## config.mk

```make
export PLATFORM = ihp-sg13g2
export DESIGN_NAME = ft_recovery_ctrl_flat
export DESIGN_NICKNAME = d
export VERILOG_FILES = /design/src/rtl/ft_recovery_ctrl_if.sv /design/src/rtl/ft_recovery_ctrl.sv /design/src/flat_wrapper.sv
export SDC_FILE = /design/constraint.sdc
export NUM_CORES = 1
export LEC_CHECK = 0
export BUFFER_PORTS_ARGS = -buffer_cell sg13g2_buf_4
export CORE_AREA = 17 17 121 114
export DETAILED_ROUTE_END_ITERATION = 8
export DIE_AREA = 0 0 138 131
export PLACE_DENSITY = 0.74
export SYNTH_ARGS = -nofsm -noshare
export SYNTH_HDL_FRONTEND = slang
export SYNTH_SLANG_ARGS = --single-unit
```

## constraint.sdc

```tcl
create_clock -name clk_i -period 1 [get_ports clk_i]
set_input_delay 0.15 -clock clk_i [delete_from_list [all_inputs] [get_ports clk_i]]
set_output_delay 0.15 -clock clk_i [all_outputs]
set_load 0.01 [all_outputs]
```

## src/rtl/ft_recovery_ctrl_if.sv

```systemverilog
// Signal bundle between the SoC fetch/reset logic and the rollback-recovery sequencer.
// The master side is the SoC plus the cores; the slave side is the sequencer.
interface ft_recovery_ctrl_if #(
  parameter int unsigned ADDR_W    = 32,
  parameter int unsigned NREGS     = 32,
  parameter int unsigned MAX_RETRY = 3
);
  localparam int unsigned IDX_W   = $clog2(NREGS);
  localparam int unsigned RETRY_W = $clog2(MAX_RETRY + 1);

  logic                fetch_enable_i;
  logic                error_i;
  logic                commit_i;
  logic [ADDR_W-1:0]   instr_addr_i;
  logic                fetch_enable_o;
  logic                core_rst_no;
  logic [ADDR_W-1:0]   boot_addr_o;
  logic                restore_we_o;
  logic [IDX_W-1:0]    restore_addr_o;
  logic                recovering_o;
  logic [RETRY_W-1:0]  retry_cnt_o;
  logic                fatal_o;

  modport master (
    output fetch_enable_i, error_i, commit_i, instr_addr_i,
    input  fetch_enable_o, core_rst_no, boot_addr_o, restore_we_o,
    input  restore_addr_o, recovering_o, retry_cnt_o, fatal_o
  );

  modport slave (
    input  fetch_enable_i, error_i, commit_i, instr_addr_i,
    output fetch_enable_o, core_rst_no, boot_addr_o, restore_we_o,
    output restore_addr_o, recovering_o, retry_cnt_o, fatal_o
  );
endinterface

```

## src/rtl/ft_recovery_ctrl.sv

```systemverilog
// Rollback-recovery sequencer for the lockstep core pair: keeps a committed-PC checkpoint,
// and on a lockstep error drains, resets the cores, replays the shadow registers, and restarts.
module ft_recovery_ctrl #(
  parameter int unsigned       ADDR_W       = 32,
  parameter int unsigned       NREGS        = 32,
  parameter int unsigned       DRAIN_CYCLES = 4,
  parameter int unsigned       RST_CYCLES   = 2,
  parameter int unsigned       MAX_RETRY    = 3,
  parameter logic [ADDR_W-1:0] BOOT_ADDR    = 32'h0000_0080
) (
  input logic               clk_i,
  input logic               rst_ni,
  ft_recovery_ctrl_if.slave bus
);

  localparam int unsigned IDX_W   = $clog2(NREGS);
  localparam int unsigned RETRY_W = $clog2(MAX_RETRY + 1);
  localparam int unsigned CNT_MAX = (DRAIN_CYCLES > RST_CYCLES) ? DRAIN_CYCLES : RST_CYCLES;
  localparam int unsigned CNT_W   = $clog2(CNT_MAX + 1);

  localparam logic [CNT_W-1:0]   DRAIN_LAST = CNT_W'(DRAIN_CYCLES - 1);
  localparam logic [CNT_W-1:0]   RST_LAST   = CNT_W'(RST_CYCLES - 1);
  localparam logic [IDX_W-1:0]   IDX_LAST   = IDX_W'(NREGS - 1);
  localparam logic [RETRY_W-1:0] RETRY_MAX  = RETRY_W'(MAX_RETRY);

  typedef enum logic [2:0] {
    ST_IDLE    = 3'd0,
    ST_RUN     = 3'd1,
    ST_DRAIN   = 3'd2,
    ST_RESET   = 3'd3,
    ST_RESTORE = 3'd4,
    ST_RESUME  = 3'd5,
    ST_FATAL   = 3'd6
  } state_e;

  state_e              state_r, state_s;
  logic [CNT_W-1:0]    cnt_r, cnt_s;
  logic [IDX_W-1:0]    idx_r, idx_s;
  logic [ADDR_W-1:0]   ckpt_r, ckpt_s;
  logic [RETRY_W-1:0]  retry_r, retry_s;

  logic                run_r, run_s;
  logic                core_rst_n_r, core_rst_n_s;
  logic                restore_we_r, restore_we_s;
  logic [IDX_W-1:0]    restore_addr_r, restore_addr_s;
  logic                recovering_r, recovering_s;
  logic                fatal_r, fatal_s;

  // Next-state, counter, checkpoint and retry bookkeeping.
  always_comb begin
    state_s = state_r;
    cnt_s   = cnt_r;
    idx_s   = idx_r;
    ckpt_s  = ckpt_r;
    retry_s = retry_r;
    case (state_r)
      ST_IDLE: begin
        if (bus.fetch_enable_i) begin
          state_s = ST_RUN;
        end else begin
          state_s = ST_IDLE;
        end
      end
      ST_RUN: begin
        // An error outranks a same-cycle commit so the suspect PC never becomes the checkpoint.
        if (bus.error_i) begin
          if (retry_r == RETRY_MAX) begin
            state_s = ST_FATAL;
          end else begin
            state_s = ST_DRAIN;
            retry_s = retry_r + RETRY_W'(1);
            cnt_s   = '0;
          end
        end else if (bus.commit_i) begin
          ckpt_s  = bus.instr_addr_i;
          retry_s = '0;
        end else begin
          state_s = ST_RUN;
        end
      end
      ST_DRAIN: begin
        if (cnt_r == DRAIN_LAST) begin
          state_s = ST_RESET;
          cnt_s   = '0;
        end else begin
          cnt_s = cnt_r + CNT_W'(1);
        end
      end
      ST_RESET: begin
        if (cnt_r == RST_LAST) begin
          state_s = ST_RESTORE;
          cnt_s   = '0;
          idx_s   = IDX_W'(1);
        end else begin
          cnt_s = cnt_r + CNT_W'(1);
        end
      end
      ST_RESTORE: begin
        if (idx_r == IDX_LAST) begin
          state_s = ST_RESUME;
          idx_s   = '0;
        end else begin
          idx_s = idx_r + IDX_W'(1);
        end
      end
      ST_RESUME: begin
        if (bus.fetch_enable_i) begin
          state_s = ST_RUN;
        end else begin
          state_s = ST_IDLE;
        end
      end
      ST_FATAL: begin
        state_s = ST_FATAL;
      end
      default: begin
        state_s = ST_FATAL;
      end
    endcase
  end

  // Output decode from the upcoming state so every output leaves a flop.
  always_comb begin
    run_s          = 1'b0;
    core_rst_n_s   = 1'b1;
    restore_we_s   = 1'b0;
    restore_addr_s = '0;
    recovering_s   = 1'b0;
    fatal_s        = 1'b0;
    case (state_s)
      ST_IDLE: begin
        core_rst_n_s = 1'b1;
      end
      ST_RUN: begin
        run_s = 1'b1;
      end
      ST_DRAIN: begin
        recovering_s = 1'b1;
      end
      ST_RESET: begin
        recovering_s = 1'b1;
        core_rst_n_s = 1'b0;
      end
      ST_RESTORE: begin
        recovering_s   = 1'b1;
        restore_we_s   = 1'b1;
        restore_addr_s = idx_s;
      end
      ST_RESUME: begin
        recovering_s = 1'b1;
      end
      ST_FATAL: begin
        core_rst_n_s = 1'b0;
        fatal_s      = 1'b1;
      end
      default: begin
        core_rst_n_s = 1'b0;
        fatal_s      = 1'b1;
      end
    endcase
  end

  // Sequencer state, counters and checkpoint registers.
  always_ff @(posedge clk_i or negedge rst_ni) begin
    if (!rst_ni) begin
      state_r <= ST_IDLE;
      cnt_r   <= '0;
      idx_r   <= '0;
      ckpt_r  <= BOOT_ADDR;
      retry_r <= '0;
    end else begin
      state_r <= state_s;
      cnt_r   <= cnt_s;
      idx_r   <= idx_s;
      ckpt_r  <= ckpt_s;
      retry_r <= retry_s;
    end
  end

  // Registered outputs.
  always_ff @(posedge clk_i or negedge rst_ni) begin
    if (!rst_ni) begin
      run_r          <= 1'b0;
      core_rst_n_r   <= 1'b0;
      restore_we_r   <= 1'b0;
      restore_addr_r <= '0;
      recovering_r   <= 1'b0;
      fatal_r        <= 1'b0;
    end else begin
      run_r          <= run_s;
      core_rst_n_r   <= core_rst_n_s;
      restore_we_r   <= restore_we_s;
      restore_addr_r <= restore_addr_s;
      recovering_r   <= recovering_s;
      fatal_r        <= fatal_s;
    end
  end

  // In RUN the SoC enable passes straight through so a fetch stop is not delayed a cycle.
  assign bus.fetch_enable_o = run_r & bus.fetch_enable_i;
  assign bus.core_rst_no    = core_rst_n_r;
  assign bus.boot_addr_o    = ckpt_r;
  assign bus.restore_we_o   = restore_we_r;
  assign bus.restore_addr_o = restore_addr_r;
  assign bus.recovering_o   = recovering_r;
  assign bus.retry_cnt_o    = retry_r;
  assign bus.fatal_o        = fatal_r;

endmodule

```

## src/flat_wrapper.sv

```systemverilog
// flat-port wrapper written by rule: the top's interface ports become plain ports
module ft_recovery_ctrl_flat 
#(
  parameter int unsigned       ADDR_W       = 32,
  parameter int unsigned       NREGS        = 32,
  parameter int unsigned       DRAIN_CYCLES = 4,
  parameter int unsigned       RST_CYCLES   = 2,
  parameter int unsigned       MAX_RETRY    = 3,
  parameter logic [ADDR_W-1:0] BOOT_ADDR    = 32'h0000_0080
)
  (clk_i, rst_ni, bus_fetch_enable_i, bus_error_i, bus_commit_i, bus_instr_addr_i, bus_fetch_enable_o, bus_core_rst_no, bus_boot_addr_o, bus_restore_we_o, bus_restore_addr_o, bus_recovering_o, bus_retry_cnt_o, bus_fatal_o);
  ft_recovery_ctrl_if #(.ADDR_W(ADDR_W), .NREGS(NREGS), .MAX_RETRY(MAX_RETRY)) bus_i ();
  input logic clk_i;
  input logic rst_ni;
  input wire logic [$bits(bus_i.fetch_enable_i)-1:0] bus_fetch_enable_i;
  input wire logic [$bits(bus_i.error_i)-1:0] bus_error_i;
  input wire logic [$bits(bus_i.commit_i)-1:0] bus_commit_i;
  input wire logic [$bits(bus_i.instr_addr_i)-1:0] bus_instr_addr_i;
  output wire logic [$bits(bus_i.fetch_enable_o)-1:0] bus_fetch_enable_o;
  output wire logic [$bits(bus_i.core_rst_no)-1:0] bus_core_rst_no;
  output wire logic [$bits(bus_i.boot_addr_o)-1:0] bus_boot_addr_o;
  output wire logic [$bits(bus_i.restore_we_o)-1:0] bus_restore_we_o;
  output wire logic [$bits(bus_i.restore_addr_o)-1:0] bus_restore_addr_o;
  output wire logic [$bits(bus_i.recovering_o)-1:0] bus_recovering_o;
  output wire logic [$bits(bus_i.retry_cnt_o)-1:0] bus_retry_cnt_o;
  output wire logic [$bits(bus_i.fatal_o)-1:0] bus_fatal_o;
  assign bus_i.fetch_enable_i = bus_fetch_enable_i;
  assign bus_i.error_i = bus_error_i;
  assign bus_i.commit_i = bus_commit_i;
  assign bus_i.instr_addr_i = bus_instr_addr_i;
  assign bus_fetch_enable_o = bus_i.fetch_enable_o;
  assign bus_core_rst_no = bus_i.core_rst_no;
  assign bus_boot_addr_o = bus_i.boot_addr_o;
  assign bus_restore_we_o = bus_i.restore_we_o;
  assign bus_restore_addr_o = bus_i.restore_addr_o;
  assign bus_recovering_o = bus_i.recovering_o;
  assign bus_retry_cnt_o = bus_i.retry_cnt_o;
  assign bus_fatal_o = bus_i.fatal_o;
  ft_recovery_ctrl #(.ADDR_W(ADDR_W), .NREGS(NREGS), .DRAIN_CYCLES(DRAIN_CYCLES), .RST_CYCLES(RST_CYCLES), .MAX_RETRY(MAX_RETRY), .BOOT_ADDR(BOOT_ADDR)) u_core (.clk_i(clk_i), .rst_ni(rst_ni), .bus(bus_i));
endmodule
```

Word-level counts from Yosys, hierarchy flattened:

Cells that the tools add are included.

* register bits: 55
* input bits: 37
* output and inout bits: 44
* logic and storage cells: 69

* add/subtract/negate cells: 3
* equality and inequality tests: 17
* muxes and demuxes: 25
* bitwise operators: 2
* reduce and logical (&&, ||, !) cells: 11

Operator list (count)
* 3-bit 2-to-1 mux: 10
* 3-bit by 2-bit == test with 1-bit output, second input constant: 5
* 5-bit 2-to-1 mux: 3
* 3-bit case mux with 5 select lines: 1
* 3-bit == test, second input constant: 4
* 5-bit case mux with 2 select lines: 1
* 3-bit by 1-bit == test with 1-bit output, second input constant: 3
* 3-bit case mux with 3 select lines: 1
* 3-bit AND reduction: 3
* 3-bit logical NOT: 2
* 1-bit 2-to-1 mux: 6
* 2-bit 2-to-1 mux: 3
* 2-bit inequality test, second input constant: 3
* 6-bit OR reduction: 1
* 5-bit by 1-bit adder with 5-bit output, second input constant: 1
* 5-bit == test, second input constant: 1
* 5-bit OR reduction: 1
* 4-bit OR reduction: 1
* 3-bit by 1-bit adder with 3-bit output, second input constant: 1
* 3-bit nonzero test: 1
* 2-bit by 1-bit adder with 2-bit output, second input constant: 1
* 2-bit == test, second input constant: 1
* 2-bit nonzero test: 1
* 2-bit OR reduction: 1
* other kinds (2): 2

Depth between registers and ports, before layout:

Gate-level depths: netlist of the first run.

* depth in word-level cells: 7
* depth in mapped cells: 7

Worst setup path before layout of the first run:

OpenSTA, ideal clock, no wires.

* kind: flip-flop to flip-flop
* start point: register u_core.state_r[1]
* end point: register u_core.ckpt_r[0] (netlist: u_core.bus.boot_addr_o[0])
* data arrival time: 0.867 ns
* data required time: 0.878 ns
* path slack: 0.011 ns
* stages on the path, launching flop included: 7
* path buffers: 3
* clock period less this slack: 0.989 ns
* path through: dfrbpq_1 -> buf_16 -> nor2b_2 -> and4_1 -> buf_8 -> buf_16 -> mux2_1

* cells in the longest elaborated chain, start to end: 2

Ends and longest elaborated chain
* start, declared: line ft_recovery_ctrl.sv:36 `state_e state_r, state_s;`
* start signal, assigned: line ft_recovery_ctrl.sv:172 `state_r <= state_s;`
* 3-bit by 1-bit == test with 1-bit output: line ft_recovery_ctrl.sv:56 `case (state_r)`
* 3-bit AND reduction (no source line)
* end signal, assigned: line ft_recovery_ctrl.sv:175 `ckpt_r <= ckpt_s;`
* end, declared: line ft_recovery_ctrl.sv:39 `logic [ADDR_W-1:0] ckpt_r, ckpt_s;`

No other way between the ends.
A chain may end at the register's enable or synchronous reset.

Worst setup path in the final report of the first run:

* start point: register u_core.state_r[0]
* end point: register u_core.ckpt_r[13] (netlist: u_core.bus.boot_addr_o[13])

Same word-level chain as after synthesis.

==> flow_metrics.tcl, run 1 <==
set metrics [dict create \
    status "finished with violations" \
    violations "negative setup slack" \
    wl_metal4_um 103 \
    peakVddDrop_mv 14.5 \
    register_area_mm2 0.00270 \
    dpl.cell_count 288 \
    pwr-share-comb 0.296 \
    power.leakage_nw 295 \
    synth_comb_area_leader "multiplexers" \
    drcViolationCount 0 \
    fin_crit_sh 1.01 \
    rows 25 \
    setup_viol 2 \
    synth-seq-cells 55 \
    synth_compound_area_frac 0.0569 \
    min_path_cells 2 \
    tap_cells 0 \
    cp.required_ns 1.12 \
    postSynthCellCount 177 \
    multi_input_area_mm2 0.00136 \
    h-tree-depth 3 \
    crit_chain "nor2b_2 -> and4_2 -> buf_8 -> buf_1 -> mux2_2" \
    path_clk_slew_ns 0.05 \
    grt_pass1_vias 1815 \
    tritoncts "done" \
    grt_max_degree 9 \
    antenna_left 0 \
    worstMarginPinSlew_ns 0.212 \
    core_mm2 0.00980 \
    cts_made_buffers 9 \
    grt_use_total 0.0624 \
    synthMuxAreaShare 0.144 \
    syn_nets 214 \
    gp_congestion 0.490 \
    first_iter_violations 79 \
    netlist_top_cells_area "dfrbpq_1 (62%), mux2_1 (13%), buf_16 (4.2%)" \
    antenna_found_initial 0 \
    wl_metal2_um 4420 \
    clock_sinks 55 \
    avgViaCountPerCell 5.55 \
    crit_path_top_delay_cell "dfrbpq_2" \
    post-route-worst-setup-slack_ns -0.0116 \
    stdcell_count 304 \
    final_core_utilization 0.597 \
    finalClockSkew_ns 0.00362 \
    yosys.area_share.simple 0.0950 \
    pwr-share-clk 0.104 \
    seqPwrFrac 0.599 \
    n_antenna_cell 0 \
    yosysSeqAreaShare 0.621 \
    p_per_area_mw_per_mm2 1270 \
    dr_wl_metal3_um 3560 \
    drv_fanout 0 \
    clk_latency_ns 0.23 \
    path_max_fanout 7 \
    max_cap_violations 0 \
    synthXorXnorAreaFrac 0.0134 \
    hpwl_um 6460 \
    die_area_mm2 0.0181 \
    area.growth.synth_to_final_pct 34.9 \
    vias 1687 \
    final_common_cell "buf_4" \
    max_freq_ghz 0.989 \
    yosysTopAreaCellShare 0.621 \
    grt_overflow_total 0 \
    final-hold-violation-count 0 \
    cpLargestDelayFamily "simple AND/OR/NAND/NOR gates" \
    synth_top_area_cell "dfrbpq_1" \
    first_pass_iters 4 \
    dr.max_layer_used "Metal4" \
    whs_ns 0.0588 \
    portBuffers 80 \
    ctsRootBufferMaster "buf_4" \
    final_cell_mix "buf_4 (91), dfrbpq_1 (53), buf_1 (32)" \
    critPathBufInv 2 \
    max_stage_delay_ns 0.21 \
    start_util 0.443 \
    timing_worst_setup_path_type "flip-flop to flip-flop" \
    start_kind "flip-flop" \
    crit_cells 5 \
    reg2regPathDepth 5 \
    critical_path_arrival_ns 1.13 \
    netlist_area_mm2 0.00434 \
    grt_pass1_wl_um 12400 \
    min_path_type "primary input to flip-flop" \
    grt_setup_unrepaired "yes" \
    synth_warnings 1 \
    p_sw_w 0.00166 \
    place_ws_ns -0.0482 \
    fillers 494 \
    wire_per_inst_um 26.6 \
    maxSlewViolCount 0 \
    die_w_um 138 \
    drive_above_1_share 0.385 \
    endpoint_kind "flip-flop" \
    routed_wl_um 8080 \
    cts_max_path_buffers 2 \
    swShare 0.223 \
    relSlewSlack 0.915 \
    timing.final.crit_period_ns 1.01 \
    synth_cell_type_count 29 \
    nNetsFinal 342 \
    avgSynthCellArea_um2 24.5 \
    p_int_w 0.00579 \
    die_h_um 131 \
    io_pins 81 \
]
-- final timing paths --
check                                                   to                 startpoint  slack [ns]
worst min-delay path             u_core.bus.boot_addr_o[7]        bus_instr_addr_i[7]        0.06
max in group asynchronous        u_core.bus.boot_addr_o[0]                     rst_ni        0.51
worst min register to register   u_core.bus.boot_addr_o[1]  u_core.bus.boot_addr_o[1]        0.32
worst max-delay path            u_core.bus.boot_addr_o[13]          u_core.state_r[0]       -0.01
min in group asynchronous          u_core.bus.recovering_o                     rst_ni        0.13
worst max register to register  u_core.bus.boot_addr_o[13]          u_core.state_r[0]       -0.01
-- cell usage after synthesis, drive strengths merged --
cell    number
inv          9
nand2        7
nand3b       2
nor4         1
a221oi       1
xnor2        1
xor2         3
and3         2
a21o         4
mux2        34
nand3        3
and2         4
and4         1
buf          7
nor3         3
or3          1
or2          1
nor2         8
nor2b        6
o21ai       10
nand2b       2
dfrbpq      55
a21oi       10
nand4        2
-- per-layer routing --
layer,track usage,vias up
Metal1,-,911
Metal2,0.157,756
Metal3,0.0999,20
Metal4,0,0
Metal5,0,-
-- sequential cells by signal, summed over array words and instances, names as in the netlist --
name	cells
u_core.bus.boot_addr_o	32
u_core.bus.core_rst_no	1
u_core.bus.fatal_o	1
u_core.bus.recovering_o	1
u_core.bus.restore_addr_o	5
u_core.bus.restore_we_o	1
u_core.bus.retry_cnt_o	2
u_core.cnt_r	3
u_core.idx_r	5
u_core.run_r	1
u_core.state_r	3
-- final cells by class --
class,count,area share
clock inverters,1,0.000931
multi-input cells,106,0.232
clock buffers,9,0.0223
inverters,9,0.00868
repair buffers,124,0.275
flip-flops and latches,55,0.461
-- power by group through the flow --
stage                     registers, W  clock network (W)  logic [W]
final                          0.00446           0.000777    0.00221
after global routing           0.00453           0.000882    0.00241
after CTS                      0.00446           0.000803    0.00223
after detailed placement       0.00450                  0    0.00220
after global placement         0.00448                  0    0.00217
after floorplan                0.00458                  0   0.000962
-- stage by stage --
stage          area (um2)    TNS, ns  total power (W)
2_1_floorplan        4340          0          0.00554
3_5_place_dp         5600     -0.478          0.00670
3_3_place_gp         5600  -0.000963          0.00665
5_1_grt              5850     -0.263          0.00782
6_report             5850    -0.0123          0.00744
4_1_cts              5760    -0.0150          0.00749
-- repair_timing --
action                     4_1_cts  5_1_grt
pin swaps                        1        1
resized for setup                5        8
hold buffers                     0        0
setup buffers                    0        6
hold endpoints to repair         0        0
gates cloned                     0        0
setup endpoints to repair       22       32
-- kinds of logic after synthesis --
group	Yosys count
AOI/OAI and AO/OA	25
xor gates and xnor gates	4
buffers and inverters	16
DFF	55
muxes	34
and+or+nand+nor	43
Power figures use the tool's default switching activity.
==> run 2: changes to the inputs <==
- CORE_AREA: 17 17 121 114 -> 30 30 134 127
- DIE_AREA: 0 0 138 131 -> 0 0 164 157
- GPL_TIMING_DRIVEN: not set -> 0
==> flow_metrics.tcl, run 2 (same netlist as run 1, synthesis figures left out) <==
set metrics [dict create \
    status "finished with violations" \
    violations "negative setup slack" \
    min_to "u_core.bus.boot_addr_o[7]" \
    cts_max_path_buffers 2 \
    area.growth.synth_to_final_pct 40.0 \
    multi_input_area_mm2 0.00136 \
    clk_latency_ns 0.24 \
    reg2reg_slack_ns -0.009 \
    min_path_type "primary input to flip-flop" \
    antenna_found_initial 0 \
    setup_viol 9 \
    die_w_um 164 \
    crit_chain "nor2b_2 -> and4_1 -> buf_8 -> buf_16 -> buf_16 -> mux2_1" \
    die_h_um 157 \
    max_cap_violations 0 \
    hpwl_um 7310 \
    wire_per_inst_um 31.4 \
    timing_worst_setup_path_type "flip-flop to flip-flop" \
    portBuffers 80 \
    use_metal2 0.128 \
    grt_setup_unrepaired "yes" \
    peakVddDrop_mv 13.8 \
    max_stage_delay_ns 0.21 \
    routed_wl_um 9280 \
    grt_busiest_layer "Metal2" \
    ctsRootBufferMaster "buf_4" \
    register_area_mm2 0.00271 \
    grt_util_metal3 0.0736 \
    antenna_left 0 \
    reg2regPathDepth 6 \
    io_pins 81 \
    path_max_fanout 8 \
    nNetsFinal 334 \
    fillers 475 \
    path_clk_slew_ns 0.05 \
    start_util 0.443 \
    core_mm2 0.00980 \
    relSlewSlack 0.898 \
    endpoint_kind "flip-flop" \
    grt_overflow_total 0 \
    max_freq_ghz 0.991 \
    crit_path_top_delay_cell "dfrbpq_2" \
    rows 25 \
    n_antenna_cell 0 \
    final_common_cell "buf_4" \
    min_path_cells 2 \
    worstMarginPinSlew_ns 0.255 \
    die_area_mm2 0.0257 \
    cpLargestDelayFamily "simple AND/OR/NAND/NOR gates" \
    tritoncts "done" \
    whs_ns 0.0511 \
    grt_pass1_wl_um 13200 \
    grt_use_total 0.0489 \
    power_w 0.00762 \
    power.leakage_nw 291 \
    critical_path_arrival_ns 1.13 \
    post-route-worst-setup-slack_ns -0.00882 \
    crit_cells 6 \
    first_pass_iters 4 \
    vias 1701 \
    finalClockSkew_ns 0.00667 \
    final-hold-violation-count 0 \
    largest_register_ffs 32 \
    maxSlewViolCount 0 \
    fin_crit_sh 1.01 \
    grt_pass1_vias 1724 \
    tap_cells 0 \
    critPathBufInv 3 \
    h-tree-depth 3 \
    drcViolationCount 0 \
    final_core_utilization 0.619 \
    cp_common_cell "buf_16" \
    r2r-end "u_core.bus.boot_addr_o[0]" \
    timing.final.crit_period_ns 1.01 \
    cts_made_buffers 9 \
    final_cell_mix "buf_4 (90), dfrbpq_1 (48), mux2_1 (30)" \
    drive_above_1_share 0.426 \
    avgViaCountPerCell 5.75 \
    gp_congestion 0.551 \
    drv_fanout 0 \
    cp.required_ns 1.12 \
    start_kind "flip-flop" \
    setup_tns_ns -0.0447 \
    min_from "bus_instr_addr_i[7]" \
    clock_sinks 55 \
    r2r_start "u_core.state_r[0]" \
    first_iter_violations 108 \
    metal4_usage 0 \
    p_per_area_mw_per_mm2 1260 \
    grt_max_degree 9 \
]
## run 2: changes by cell type in the layout (fill, tap and decap cells not counted), moves of 2 or more
cell	before	now
dfrbpq_1	53	48
nor2b_1	4	2
buf_1	32	21
dfrbpq_2	2	7
nor2b_2	2	4
buf_16	1	8
buf_2	5	2
## run 2: cell type report
| type | instances | area share |
|---|---|---|
| clock inverter | 1 | 0.000897 |
| inverter | 9 | 0.0105 |
| buffer | 5 | 0.0302 |
| clock buffer | 9 | 0.0215 |
| multi-input combinational | 106 | 0.224 |
| sequential | 55 | 0.446 |
| timing repair buffer | 111 | 0.267 |
## run 2: worst max path at each step
stage,slack [ns],start,to
after floorplan,0.01,u_core.state_r[1],u_core.bus.boot_addr_o[0]
after global placement,-0.06,u_core.idx_r[0],u_core.bus.restore_we_o
after detailed placement,-0.47,u_core.state_r[2],u_core.bus.boot_addr_o[1]
after CTS,-0.02,u_core.state_r[2],u_core.bus.boot_addr_o[1]
after global routing,-0.05,u_core.state_r[0],u_core.bus.boot_addr_o[1]
final,-0.009,u_core.state_r[0],u_core.bus.boot_addr_o[0]
## run 2: through the flow
step | cells | cell area [um2] | setup WS [ns]
finish | 296 | 6070 | -0.00882
global placement | 257 | 5500 | -0.0572
CTS | 291 | 5980 | -0.0250
floorplan | 177 | 4340 | 0.0113
detailed placement | 272 | 5610 | -0.466
global route | 296 | 6070 | -0.0534
## run 2: repair_timing
action	in CTS	in global routing
pin swaps	5	7
gates resized for setup	31	12
endpoints found under the setup margin	53	37
hold buffers	0	0
setup buffers	11	7
## run 2: power breakdown
part,internal [W],switching (W)
Sequential,0.00416,0.000362
Clock,0.000335,0.000453
Combinational,0.00139,0.000911
Total,0.00589,0.00173
## run 2: layer usage
metal	up-vias	wire, um
Metal5	-	0
Metal2	766	5190
Metal1	901	-
Metal4	0	101
Metal3	34	3990
==> run 3: changes to the inputs <==
- MAX_ROUTING_LAYER: not set -> Metal4
==> flow_metrics.tcl, run 3 (same netlist as run 1, synthesis figures left out) <==
set metrics [dict create \
    first_iter_violations 80 \
    max_stage_delay_ns 0.21 \
    grt_pass1_vias 1737 \
    antenna_found_initial 0 \
    min_from "bus_instr_addr_i[7]" \
    drive_above_1_share 0.420 \
    critPathBufInv 3 \
    antenna_left 0 \
    reg2reg_slack_ns -0.01 \
    die_w_um 164 \
    min_to "u_core.bus.boot_addr_o[7]" \
    start_kind "flip-flop" \
    fin_crit_sh 1.01 \
    die_h_um 157 \
    drcViolationCount 0 \
    avgViaCountPerCell 5.69 \
    final_common_cell "buf_4" \
    gp_congestion 0.686 \
    violations "negative setup slack" \
    grt_use_total 0.0676 \
    tritoncts "done" \
    critical_path_arrival_ns 1.13 \
    dr.max_layer_used "Metal4" \
    tap_cells 0 \
    rows 25 \
    final-hold-violation-count 0 \
    portBuffers 80 \
    io_pins 81 \
    final_core_utilization 0.614 \
    dpl.cell_count 272 \
    cts_max_path_buffers 2 \
    wl_metal4_um 103 \
    grt_max_degree 9 \
    crit_chain "nor2b_2 -> and4_1 -> buf_8 -> buf_16 -> buf_16 -> mux2_1" \
    ctsRootBufferMaster "buf_4" \
    whs_ns 0.0554 \
    grt_pass1_wl_um 13200 \
    start_util 0.443 \
    stdcell_count 295 \
    dr_wl_metal3_um 3960 \
    setup_viol 14 \
    vias 1680 \
    n_antenna_cell 0 \
    area.growth.synth_to_final_pct 38.8 \
    peakVddDrop_mv 13.7 \
    die_area_mm2 0.0257 \
    largest_register_ffs 32 \
    grt_setup_unrepaired "yes" \
    cpLargestDelayFamily "simple AND/OR/NAND/NOR gates" \
    p_per_area_mw_per_mm2 1260 \
    path_clk_slew_ns 0.05 \
    drv_fanout 0 \
    relSlewSlack 0.901 \
    post-route-worst-setup-slack_ns -0.0124 \
    max_cap_violations 0 \
    endpoint_kind "flip-flop" \
    cp_common_cell "buf_16" \
    max_freq_ghz 0.988 \
    crit_path_top_delay_cell "dfrbpq_2" \
    path_max_fanout 8 \
    wl_metal2_um 5210 \
    clk_latency_ns 0.24 \
    routed_wl_um 9270 \
    core_mm2 0.00980 \
    power.leakage_nw 293 \
    final_cell_mix "buf_4 (92), dfrbpq_1 (49), mux2_1 (30)" \
    h-tree-depth 3 \
    min_path_cells 2 \
    wire_per_inst_um 31.4 \
    min_path_type "primary input to flip-flop" \
    reg2regPathDepth 6 \
    cp.required_ns 1.12 \
    hpwl_um 7310 \
    cts_made_buffers 9 \
    maxSlewViolCount 0 \
    grt_overflow_total 0 \
    holdBufCountCts 0 \
    status "finished with violations" \
    r2r_start "u_core.state_r[0]" \
    setup_tns_ns -0.110 \
    first_pass_iters 4 \
    clock_sinks 55 \
    r2r-end "u_core.bus.boot_addr_o[23]" \
    finalClockSkew_ns 0.00682 \
    nNetsFinal 333 \
    worstMarginPinSlew_ns 0.247 \
    timing.final.crit_period_ns 1.01 \
    timing_worst_setup_path_type "flip-flop to flip-flop" \
]
-- run 3: cell types whose count changed in the layout (fill, tap and decap cells not counted), sizes merged --
| cell | change |
|---|---|
| buf | -1 |
-- run 3: worst max path at each step --
stage / slack, ns / start / cells past startpoint / end
after floorplan: 0.01 / u_core.state_r[1] / 6 / u_core.bus.boot_addr_o[0]
after global placement: -0.06 / u_core.idx_r[0] / 4 / u_core.bus.restore_we_o
after detailed placement: -0.47 / u_core.state_r[2] / 8 / u_core.bus.boot_addr_o[1]
after CTS: -0.02 / u_core.state_r[2] / 7 / u_core.bus.boot_addr_o[1]
after global routing: -0.05 / u_core.state_r[0] / 6 / u_core.bus.boot_addr_o[1]
final: -0.01 / u_core.state_r[0] / 6 / u_core.bus.boot_addr_o[23]
-- run 3: timing repair --
action                                  CTS  global route
gates resized for setup                  31             7
endpoints found under the hold margin     0             0
endpoints found under the setup margin   53            37
setup buffers                            11             6
pin swaps                                 5             7
-- run 3: layout make-up --
| class | instances | area (um2) |
|---|---|---|
| multi-input cells | 106 | 1360 |
| repair buffers | 110 | 1570 |
| clock inverters | 1 | 5.44 |
| inverters | 9 | 61.7 |
| fillers | 479 | 3780 |
| clock buffers | 9 | 131 |
| flip-flops and latches | 55 | 2710 |
| plain buffers | 5 | 183 |
-- run 3: per-layer routing --
layer / vias up / global-route usage
Metal1: 902 / -
Metal2: 749 / 0.125
Metal3: 29 / 0.0753
Metal4: 0 / 0
Metal5: - / -
-- run 3: power breakdown --
part / total, W / switching (W) / internal (W)
combinational: 0.00228 / 0.000904 / 0.00138
sequential: 0.00452 / 0.000360 / 0.00416
clock: 0.000786 / 0.000451 / 0.000335
-- run 3: metrics by stage --
step	power, W	worst slack, ns	instance area (um2)
after global placement	0.00670	-0.0572	5500
final	0.00759	-0.0124	6020
after detailed placement	0.00677	-0.466	5610
after global routing	0.00794	-0.0483	6020
after CTS	0.00767	-0.0250	5980
after floorplan	0.00554	0.0113	4340
